--- config.mk ---
export PLATFORM = ihp-sg13g2
export DESIGN_NAME = uart_tx_arb
export DESIGN_NICKNAME = d
export VERILOG_FILES = /design/src/rtl/uart_tx_arb.sv
export SDC_FILE = /design/constraint.sdc
export NUM_CORES = 1
export LEC_CHECK = 0
export BUFFER_PORTS_ARGS = -buffer_cell sg13g2_buf_1
export CORE_AREA = 20 20 83 86
export DETAILED_ROUTE_END_ITERATION = 10
export DIE_AREA = 0 0 103 106
export GPL_TIMING_DRIVEN = 0
export PLACE_DENSITY = 0.7
export SETUP_SLACK_MARGIN = 0.1
export SYNTH_ARGS = -nofsm -noshare
export SYNTH_HDL_FRONTEND = slang
export SYNTH_SLANG_ARGS = --single-unit
--- constraint.sdc ---
create_clock -name clk -period 1.24 [get_ports clk]
set_input_delay 0.248 -clock clk [delete_from_list [all_inputs] [get_ports clk]]
set_output_delay 0.248 -clock clk [all_outputs]
set_load 0.02 [all_outputs]
--- src/rtl/uart_tx_arb.sv ---
// ---------------------------------------------------------------------------
// uart_tx_arb
//
// Round-robin, packet-locked arbiter that lets N stream requesters share the
// single stream input of uart_tx. Once a requester wins, it keeps the grant
// until it sends a beat with tlast. Bytes from different sources therefore
// never interleave on the serial line. An optional beat limit (ML) forces a
// release, so one requester cannot hold the UART forever. Any beats it has
// left then compete again as a fresh packet.
//
// Parameters:
//   N  - number of requesters (2..16)
//   DW - data width, must match uart_tx DW (>= 4 when the header is enabled)
//   ML - max beats per grant, 0 = unlimited (release only on tlast)
//
// Optional feature macro: UART_TX_ARB_ID_EN
//   When defined, every grant starts with one header beat carrying the
//   4-bit index of the granted requester in the low bits of m_tdata.
//   The header does not count toward ML.
//
// Ports:
//   clk       in   system clock
//   rst       in   asynchronous active-low reset
//   s_tvalid  in   [N]     per-requester valid
//   s_tready  out  [N]     per-requester ready (only the owner sees m_tready)
//   s_tdata   in   [N*DW]  flattened requester data, requester i at [i*DW +: DW]
//   s_tlast   in   [N]     per-requester end of packet
//   m_tvalid  out          to uart_tx str_tvalid
//   m_tready  in           from uart_tx str_tready
//   m_tdata   out  [DW]    to uart_tx str_tdata
//   m_tlast   out          end of packet (also forced by the ML limit)
//   grant     out  [N]     one-hot current owner, zero when idle
//   busy      out          a grant is held
// ---------------------------------------------------------------------------
module uart_tx_arb #(
    parameter int N  = 4,
    parameter int DW = 8,
    parameter int ML = 0
) (
    input  logic            clk,
    input  logic            rst,
    input  logic [N-1:0]    s_tvalid,
    output logic [N-1:0]    s_tready,
    input  logic [N*DW-1:0] s_tdata,
    input  logic [N-1:0]    s_tlast,
    output logic            m_tvalid,
    input  logic            m_tready,
    output logic [DW-1:0]   m_tdata,
    output logic            m_tlast,
    output logic [N-1:0]    grant,
    output logic            busy
);

    localparam int IW = (N > 1) ? $clog2(N) : 1;
    localparam int CW = (ML > 0) ? $clog2(ML + 1) : 1;
    // Count value at which the current beat is the last one allowed.
    localparam logic [CW-1:0] CNT_LAST = CW'((ML > 0) ? (ML - 1) : 0);

`ifdef UART_TX_ARB_ID_EN
    typedef enum logic [1:0] {
        ST_IDLE = 2'd0,
        ST_HDR  = 2'd1,
        ST_DATA = 2'd2
    } state_t;
`else
    typedef enum logic [0:0] {
        ST_IDLE = 1'b0,
        ST_DATA = 1'b1
    } state_t;
`endif

    state_t          state_q, state_d;
    logic [N-1:0]    grant_q, grant_d;
    logic [IW-1:0]   gidx_q,  gidx_d;
    logic [IW-1:0]   ptr_q,   ptr_d;
    logic [CW-1:0]   cnt_q,   cnt_d;

    logic            win_found;
    logic [IW-1:0]   win_idx;

    // Round-robin search: scan requesters from ptr upward with wrap-around.
    // The first valid one wins. The winner is only consumed in IDLE.
    always_comb begin
        int cand;
        cand      = 0;
        win_found = 1'b0;
        win_idx   = '0;
        for (int i = 0; i < N; i++) begin
            cand = int'(ptr_q) + i;
            if (cand >= N) begin
                cand = cand - N;
            end
            if (!win_found && s_tvalid[IW'(cand)]) begin
                win_found = 1'b1;
                win_idx   = IW'(cand);
            end
        end
    end

    // Next-state and output logic. In DATA the owner is passed straight
    // through. Release happens on the beat that carries m_tlast. The
    // following cycle is always an idle arbitration cycle, so a release and
    // a new grant never share an edge.
    always_comb begin
        logic sel_valid;
        logic sel_last;
        int   nxt;

        state_d   = state_q;
        grant_d   = grant_q;
        gidx_d    = gidx_q;
        ptr_d     = ptr_q;
        cnt_d     = cnt_q;
        m_tvalid  = 1'b0;
        m_tdata   = '0;
        m_tlast   = 1'b0;
        s_tready  = '0;
        sel_valid = 1'b0;
        sel_last  = 1'b0;
        nxt       = 0;

        unique case (state_q)
            ST_IDLE: begin
                if (win_found) begin
                    grant_d = N'(1) << win_idx;
                    gidx_d  = win_idx;
`ifdef UART_TX_ARB_ID_EN
                    state_d = ST_HDR;
`else
                    state_d = ST_DATA;
`endif
                end
            end

`ifdef UART_TX_ARB_ID_EN
            // The header beat is generated locally, so no requester is
            // handshaken while it is on the bus.
            ST_HDR: begin
                m_tvalid = 1'b1;
                m_tdata  = DW'(gidx_q);
                if (m_tready) begin
                    state_d = ST_DATA;
                end
            end
`endif

            ST_DATA: begin
                sel_valid        = s_tvalid[gidx_q];
                sel_last         = s_tlast[gidx_q] | ((ML != 0) && (cnt_q == CNT_LAST));
                m_tvalid         = sel_valid;
                m_tdata          = s_tdata[int'(gidx_q) * DW +: DW];
                m_tlast          = sel_last;
                s_tready[gidx_q] = m_tready;
                if (sel_valid && m_tready) begin
                    if (sel_last) begin
                        nxt = int'(gidx_q) + 1;
                        if (nxt >= N) begin
                            nxt = 0;
                        end
                        state_d = ST_IDLE;
                        grant_d = '0;
                        cnt_d   = '0;
                        ptr_d   = IW'(nxt);
                    end else if (ML != 0) begin
                        cnt_d = cnt_q + 1'b1;
                    end
                end
            end

            default: begin
                state_d = ST_IDLE;
                grant_d = '0;
                cnt_d   = '0;
            end
        endcase
    end

    // State registers. An asynchronous reset drops any packet in flight.
    always_ff @(posedge clk or negedge rst) begin
        if (!rst) begin
            state_q <= ST_IDLE;
            grant_q <= '0;
            gidx_q  <= '0;
            ptr_q   <= '0;
            cnt_q   <= '0;
        end else begin
            state_q <= state_d;
            grant_q <= grant_d;
            gidx_q  <= gidx_d;
            ptr_q   <= ptr_d;
            cnt_q   <= cnt_d;
        end
    end

    assign grant = grant_q;
    assign busy  = (state_q != ST_IDLE);

endmodule

==> run summary, run 1 <==
## Placed design
• **count of input and output buffers** 61
• **cell total after placement** 145
• **placer's final routability congestion estimate** 0.5676
• **post-detail-place hpwl** 3661 microns

## Logic synthesis
• **synthesized instance count** 79
• **Mean Syn Cell Area** 18.05 sq um
• **Yosys warning total** 1
• **most frequently used cell type in the post-synthesis netlist** and2_1
• **biggest area contributors in the synthesized netlist** dfrbpq_1, mux4_1, and2_1
• **Synth top area share** 30.92%
• **sequential share of the synthesized area** 30.92%
• **largest area contributor in the synthesized netlist** dfrbpq_1
• **ys flop type** dfrbpq_1
• **nets in the synthesized netlist** 122
• **post-synthesis register bit count** 9
• **Syn Std Cell Area** 1426 sq um
• **Yosys cell types** 25
• **most used standard cells in the synthesized netlist** and2_1, mux4_1, dfrbpq_1

## Global routing
• **global-route track usage on Metal4** 0%
• **largest net degree at the start of global routing** 9
• **grt Metal3 use** 6.419%
• **routing usage on Metal2** 18.02%
• **number of antenna violations at the first check in global routing** 0
• **most used routing layer** Metal2
• **total routing usage reported by global routing** 5.655%
• **total global routing overflow** 0
• **global-route wire length before repair** 6645 microns
• **number of global-route vias before repair** 883

## Power
• **maximum vdd drop** 3840 uV
• **total leakage power** 109.2 nW
• **Total Power Consumption** 2.661 mW
• **power density over the cells** 1109 nW/um^2

## Worst setup path
• **kind of critical path** flip-flop to output port
• **largest fanout on the critical path** 8
• **Crit path buffers/inverters** 4
• **cell with the largest stage delay on the worst path** dfrbpq_2
• **element type at the critical path end** output port
• **Critical Path Max Stage Delay** 0.21 ns
• **kind of launch point of the worst setup path** flip-flop
• **cell family with the largest share of critical-path delay** buffers and inverters
• **data required time of the worst path** 0.99 ns
• **Worst R2R Setup Slack** 0.07 ns
• **CP most frequent cell** buf_16
• **list of cells traversed by the critical path** buf_16 -> buf_16 -> buf_16 -> mux4_1 -> and2_1 -> buf_8
• **Critical Path AT** 0.98 ns

## Timing
• **slew of the pin with the lowest slew margin** 0.3001 ns
• **unrepaired setup endpoints after global routing** yes
• **number of max-fanout violations in the final report** 0
• **Hold Fails Final Rpt** 0
• **total negative slack for setup checks** 0 ns
• **Post-Route Skew** 0.0002214 ns
• **Setup Viol. Count Final** 0
• **portion of the clock cycle consumed by the worst path in the final layout** 98.85%
• **max-slew violation count** 0
• **min Tclk post-route** 1.226 ns
• **fmax** 815.8 MHz
• **worst slew slack as a fraction of its limit** 88.03%

## Cells and area
• **fin nets** 205
• **final design utilization** 63.56%
• **share of cells above drive strength 1** 26.09%
• **Layout fillers** 193
• **Register Area** 444.5 sq um
• **antenna cell count** 0
• **final non-filler cell total** 161
• **footprint of the multi-input gates** 880.0 sq um
• **relative area change from synthesis to final layout** 68.19%

## Clock tree
• **clock root buffer master** buf_2
• **clk slew on worst S/H paths** 0.05 ns
• **CTS tree** done
• **Clock H-tree levels** 1
• **worst skew pair latency** 0.15 ns
• **Max Buffers Root-to-Sink** 2
• **total CTS buffers** 3
• **sink count of the clock tree** 9

## Flow run
• **number of max-cap violations** 0

## Detailed routing
• **average vias per placed instance** 5.770
• **vias post-DR** 929
• **number of search-and-repair iterations in the first detailed-routing pass** 4
• **Post-DRT Antenna Nets** 0
• **Routed WL** 4687 microns
• **post-route DRC violation count** 0
• **detailed router's first-iteration violation count** 44
• **average detailed-routed wire length per instance** 29.11 microns

## Min path
• **Min-Delay Path Class** input pin to async pin

## Floorplanning
• **Cell Rows** 16
• **die outline area** 10920 sq um
• **die outline height** 106 microns
• **number of ports placed on the die boundary** 62
• **TAP cells** 0
• **Die X** 103 microns
• **starting utilization of the core area** 37.79%
• **area of the placeable core** 3774 sq um

## Outcome
• **outcome** finished, final reports clean

## metrics by stage
stage	cell area (sq um)	hold WS, ns	setup slack [ns]
3_5_place_dp	1907	0.2809	-0.1245
3_3_place_gp	1871	0.2755	-0.09260
5_1_grt	2399	0.2651	-0.03530
2_1_floorplan	1428	0.2703	0.06563
6_report	2399	0.2648	0.01422
4_1_cts	2268	0.2666	0.02686
## timing repair
action                     4_1_cts  5_1_grt
setup endpoints to repair       18       19
pin swaps                        7        1
resized for setup               40       14
hold buffers                     0        0
setup buffers                    7        5
## registers in the layout, summed over array words and instances, names as in the netlist
name / count
gidx_q: 2
grant: 4
ptr_q: 2
busy: 1
## final timing paths
check	from	end	cells past startpoint
setup / recovery	gidx_q[0]$_DFFE_PN0P_	m_tdata[0]	6
max in group asynchronous	rst	ptr_q[0]$_DFFE_PN0P_	2
hold reg to reg	grant[3]$_DFFE_PN0P_	grant[3]$_DFFE_PN0P_	2
setup reg to reg	gidx_q[0]$_DFFE_PN0P_	grant[0]$_DFFE_PN0P_	7
min in group clk	grant[3]$_DFFE_PN0P_	grant[3]$_DFFE_PN0P_	2
hold / removal	rst	grant[3]$_DFFE_PN0P_	1
## power by group
part / switching, mW / internal (mW)
Sequential: 0.0517 / 0.563
Combinational: 0.745 / 1.19
Clock: 0.0625 / 0.0505
## layer usage
layer / part of all wire [%] / wire (microns) / vias to the layer above
Metal4: 1.9 / 90 / 0
Metal2: 65 / 3042 / 444
Metal3: 33 / 1554 / 14
Metal5: 0 / 0 / -
Metal1: - / - / 471
## cells by family after synthesis
group	count (synthesis)	share of synthesized area [%]
flops	9	30.92
buf+inv	10	8.524
mux	11	27.99
simple gates	37	23.28
xor+xnor	1	1.018
compound gates	11	8.270
## final cells by class
| type | count | share of cell area (%) |
|---|---|---|
| repair buffers | 78 | 34.72 |
| flip-flops and latches | 9 | 18.53 |
| plain buffers | 6 | 7.716 |
| multi-input cells | 60 | 36.69 |
| clock buffers | 3 | 1.135 |
| inverters | 4 | 0.9834 |
| clock inverters | 1 | 0.2269 |
## cell usage in the layout, fill, tap and decap left out, types with 3 or more instances in the layout
master | Yosys | layout
buf_1 | 3 | 54
buf_8 | 1 | 14
buf_2 | 1 | 14
mux4_1 | 10 | 10
and2_1 | 11 | 10
nand2_1 | 8 | 7
dfrbpq_1 | 9 | 7
buf_16 | 1 | 4
inv_1 | 4 | 4
o21ai_1 | 4 | 4
nor2_1 | 4 | 3
nand2b_1 | 3 | 3
a21oi_1 | 3 | 3
Power figures use the tool's default switching activity.
==> inputs of run 2 (changes only) <==
- SETUP_SLACK_MARGIN: 0.1 -> 0.2
==> run summary, run 2 (synthesis gave the netlist of run 1 again) <==
## Outcome
• **outcome** finished, final reports clean

## Timing
• **unrepaired setup endpoints after global routing** yes
• **PnR worst setup slack** 0.01428 ns
• **portion of the clock cycle consumed by the worst path in the final layout** 98.85%
• **number of max-fanout violations in the final report** 0
• **Hold Fails Final Rpt** 0
• **Post-Route Skew** 0.002055 ns
• **max-slew violation count** 0
• **min Tclk post-route** 1.226 ns
• **slew of the pin with the lowest slew margin** 0.2528 ns
• **fmax** 815.8 MHz
• **worst slew slack as a fraction of its limit** 89.92%
• **Setup Viol. Count Final** 0

## Global routing
• **number of global-route vias before repair** 909
• **largest net degree at the start of global routing** 9
• **total global routing overflow** 0
• **total routing usage reported by global routing** 5.895%
• **number of antenna violations at the first check in global routing** 0
• **global-route wire length before repair** 6868 microns

## Power
• **total leakage power** 106.0 nW
• **fraction of power consumed by sequential logic** 22.2%
• **internal power component** 1.881 mW
• **Total Power Consumption** 2.780 mW
• **share of total power in the clock network** 4.1%
• **maximum vdd drop** 7414 uV
• **proportion of total power due to net switching** 32.33%
• **power density over the cells** 1115 nW/um^2
• **reported net switching power** 898.7 uW
• **part of the total power dissipated in combinational logic** 73.7%

## Clock tree
• **sink count of the clock tree** 9
• **Clock H-tree levels** 1
• **clk slew on worst S/H paths** 0.06 ns
• **clock root buffer master** buf_2
• **worst skew pair latency** 0.15 ns
• **number of buffers inserted for hold repair after clock tree synthesis** 0
• **Max Buffers Root-to-Sink** 2
• **CTS tree** done
• **total CTS buffers** 3

## Worst setup path
• **element type at the critical path end** output port
• **data required time of the worst path** 0.99 ns
• **Critical Path Max Stage Delay** 0.21 ns
• **kind of launch point of the worst setup path** flip-flop
• **cell with the largest stage delay on the worst path** dfrbpq_2
• **Critical Path AT** 0.98 ns
• **CP most frequent cell** buf_16
• **largest fanout on the critical path** 8
• **list of cells traversed by the critical path** buf_16 -> buf_16 -> buf_16 -> mux4_1 -> and2_2 -> buf_8
• **kind of critical path** flip-flop to output port

## Detailed routing
• **Post-DRT Antenna Nets** 0
• **detailed router's first-iteration violation count** 39
• **number of search-and-repair iterations in the first detailed-routing pass** 4
• **average vias per placed instance** 5.787
• **vias post-DR** 949
• **Routed WL** 4903 microns
• **average detailed-routed wire length per instance** 29.90 microns
• **post-route DRC violation count** 0

## Placed design
• **post-detail-place hpwl** 3661 microns
• **placer's final routability congestion estimate** 0.5676
• **cell total after placement** 145
• **count of input and output buffers** 61
• **Area after DPL** 1907 sq um
• **worst slack after detailed placement** -0.1245 ns

## Floorplanning
• **number of ports placed on the die boundary** 62
• **Die X** 103 microns
• **area of the placeable core** 3774 sq um
• **die outline height** 106 microns
• **TAP cells** 0
• **starting utilization of the core area** 37.79%
• **die outline area** 10920 sq um
• **Cell Rows** 16

## Cells and area
• **max reg flops** 4
• **antenna cell count** 0
• **fin nets** 208
• **share of cells above drive strength 1** 26.83%
• **most used cells in the layout excluding fill and tap cells** buf_1, buf_8, buf_2
• **final non-filler cell total** 164
• **commonest non-fill, non-tap cell in the layout** buf_1
• **final non-filler cell area** 2493 sq um
• **relative area change from synthesis to final layout** 74.81%

## Min path
• **Min-Delay Path Class** input pin to async pin

## Flow run
• **number of max-cap violations** 0

==> run 2: changes by cell type in the layout (fill, tap and decap cells not counted) <==
cell	previous run	this run
nor2_2	1	2
nand2_2	1	2
nand2_1	7	6
buf_8	14	16
buf_2	14	11
buf_16	4	5
buf_1	54	57
nor2_1	3	2
==> run 2: worst max-delay path: cells and delay by family (launching register included) <==
family / cells / cell delay, ns
buffers and inverters: 4 / 0.29
flip-flops: 1 / 0.21
multiplexers: 1 / 0.21
AND/OR/NAND/NOR: 1 / 0.10
==> run 2: final timing paths <==
path | start | end | slack (ns) | cells after the start
max reg2reg | gidx_q[0]$_DFFE_PN0P_ | grant[0]$_DFFE_PN0P_ | 0.05 | 7
min reg2reg | grant[3]$_DFFE_PN0P_ | grant[3]$_DFFE_PN0P_ | 0.29 | 2
min in group clk | grant[3]$_DFFE_PN0P_ | grant[3]$_DFFE_PN0P_ | 0.29 | 2
max in group asynchronous | rst | grant[2]$_DFFE_PN0P_ | 0.68 | 2
max | gidx_q[0]$_DFFE_PN0P_ | m_tdata[4] | 0.01 | 6
min | rst | grant[3]$_DFFE_PN0P_ | 0.26 | 1
==> run 2: what timing repair did <==
item / 4_1_cts / 5_1_grt
setup endpoints to repair: 19 / 22
setup buffers: 9 / 6
gates resized for setup: 48 / 12
pin swaps: 10 / 8
==> run 2: through the flow <==
stage	TNS, ns	hold slack [ns]	utilization [%]
2_1_floorplan	0	0.2703	-
3_3_place_gp	-0.2012	0.2755	49.57
3_5_place_dp	-0.6317	0.2809	50.53
4_1_cts	0	0.2666	61.78
5_1_grt	-0.1480	0.2573	66.06
6_report	0	0.2648	66.06
==> run 2: power groups by stage <==
stage	combinational, mW	clock, mW	sequential [mW]
after floorplan	0.918	0	0.643
after global placement	1.23	0	0.615
after detailed placement	1.27	0	0.618
after CTS	1.84	0.113	0.616
after global routing	2.15	0.127	0.625
final	2.05	0.114	0.618
==> run 2: area by class of cell <==
| class | instances | area, sq um |
|---|---|---|
| clock buffer | 3 | 27.22 |
| inverter | 4 | 23.59 |
| fill | 183 | 1281 |
| timing repair buffer | 81 | 919.9 |
| clock inverter | 1 | 5.443 |
| sequential | 9 | 444.5 |
| multi-input combinational | 60 | 887.2 |
| buffer | 6 | 185.1 |
==> run 2: metal layers <==
metal	global-route usage [%]	wire length [microns]
Metal3	6.616	1624
Metal5	0	0
Metal4	0	74
Metal2	18.90	3205
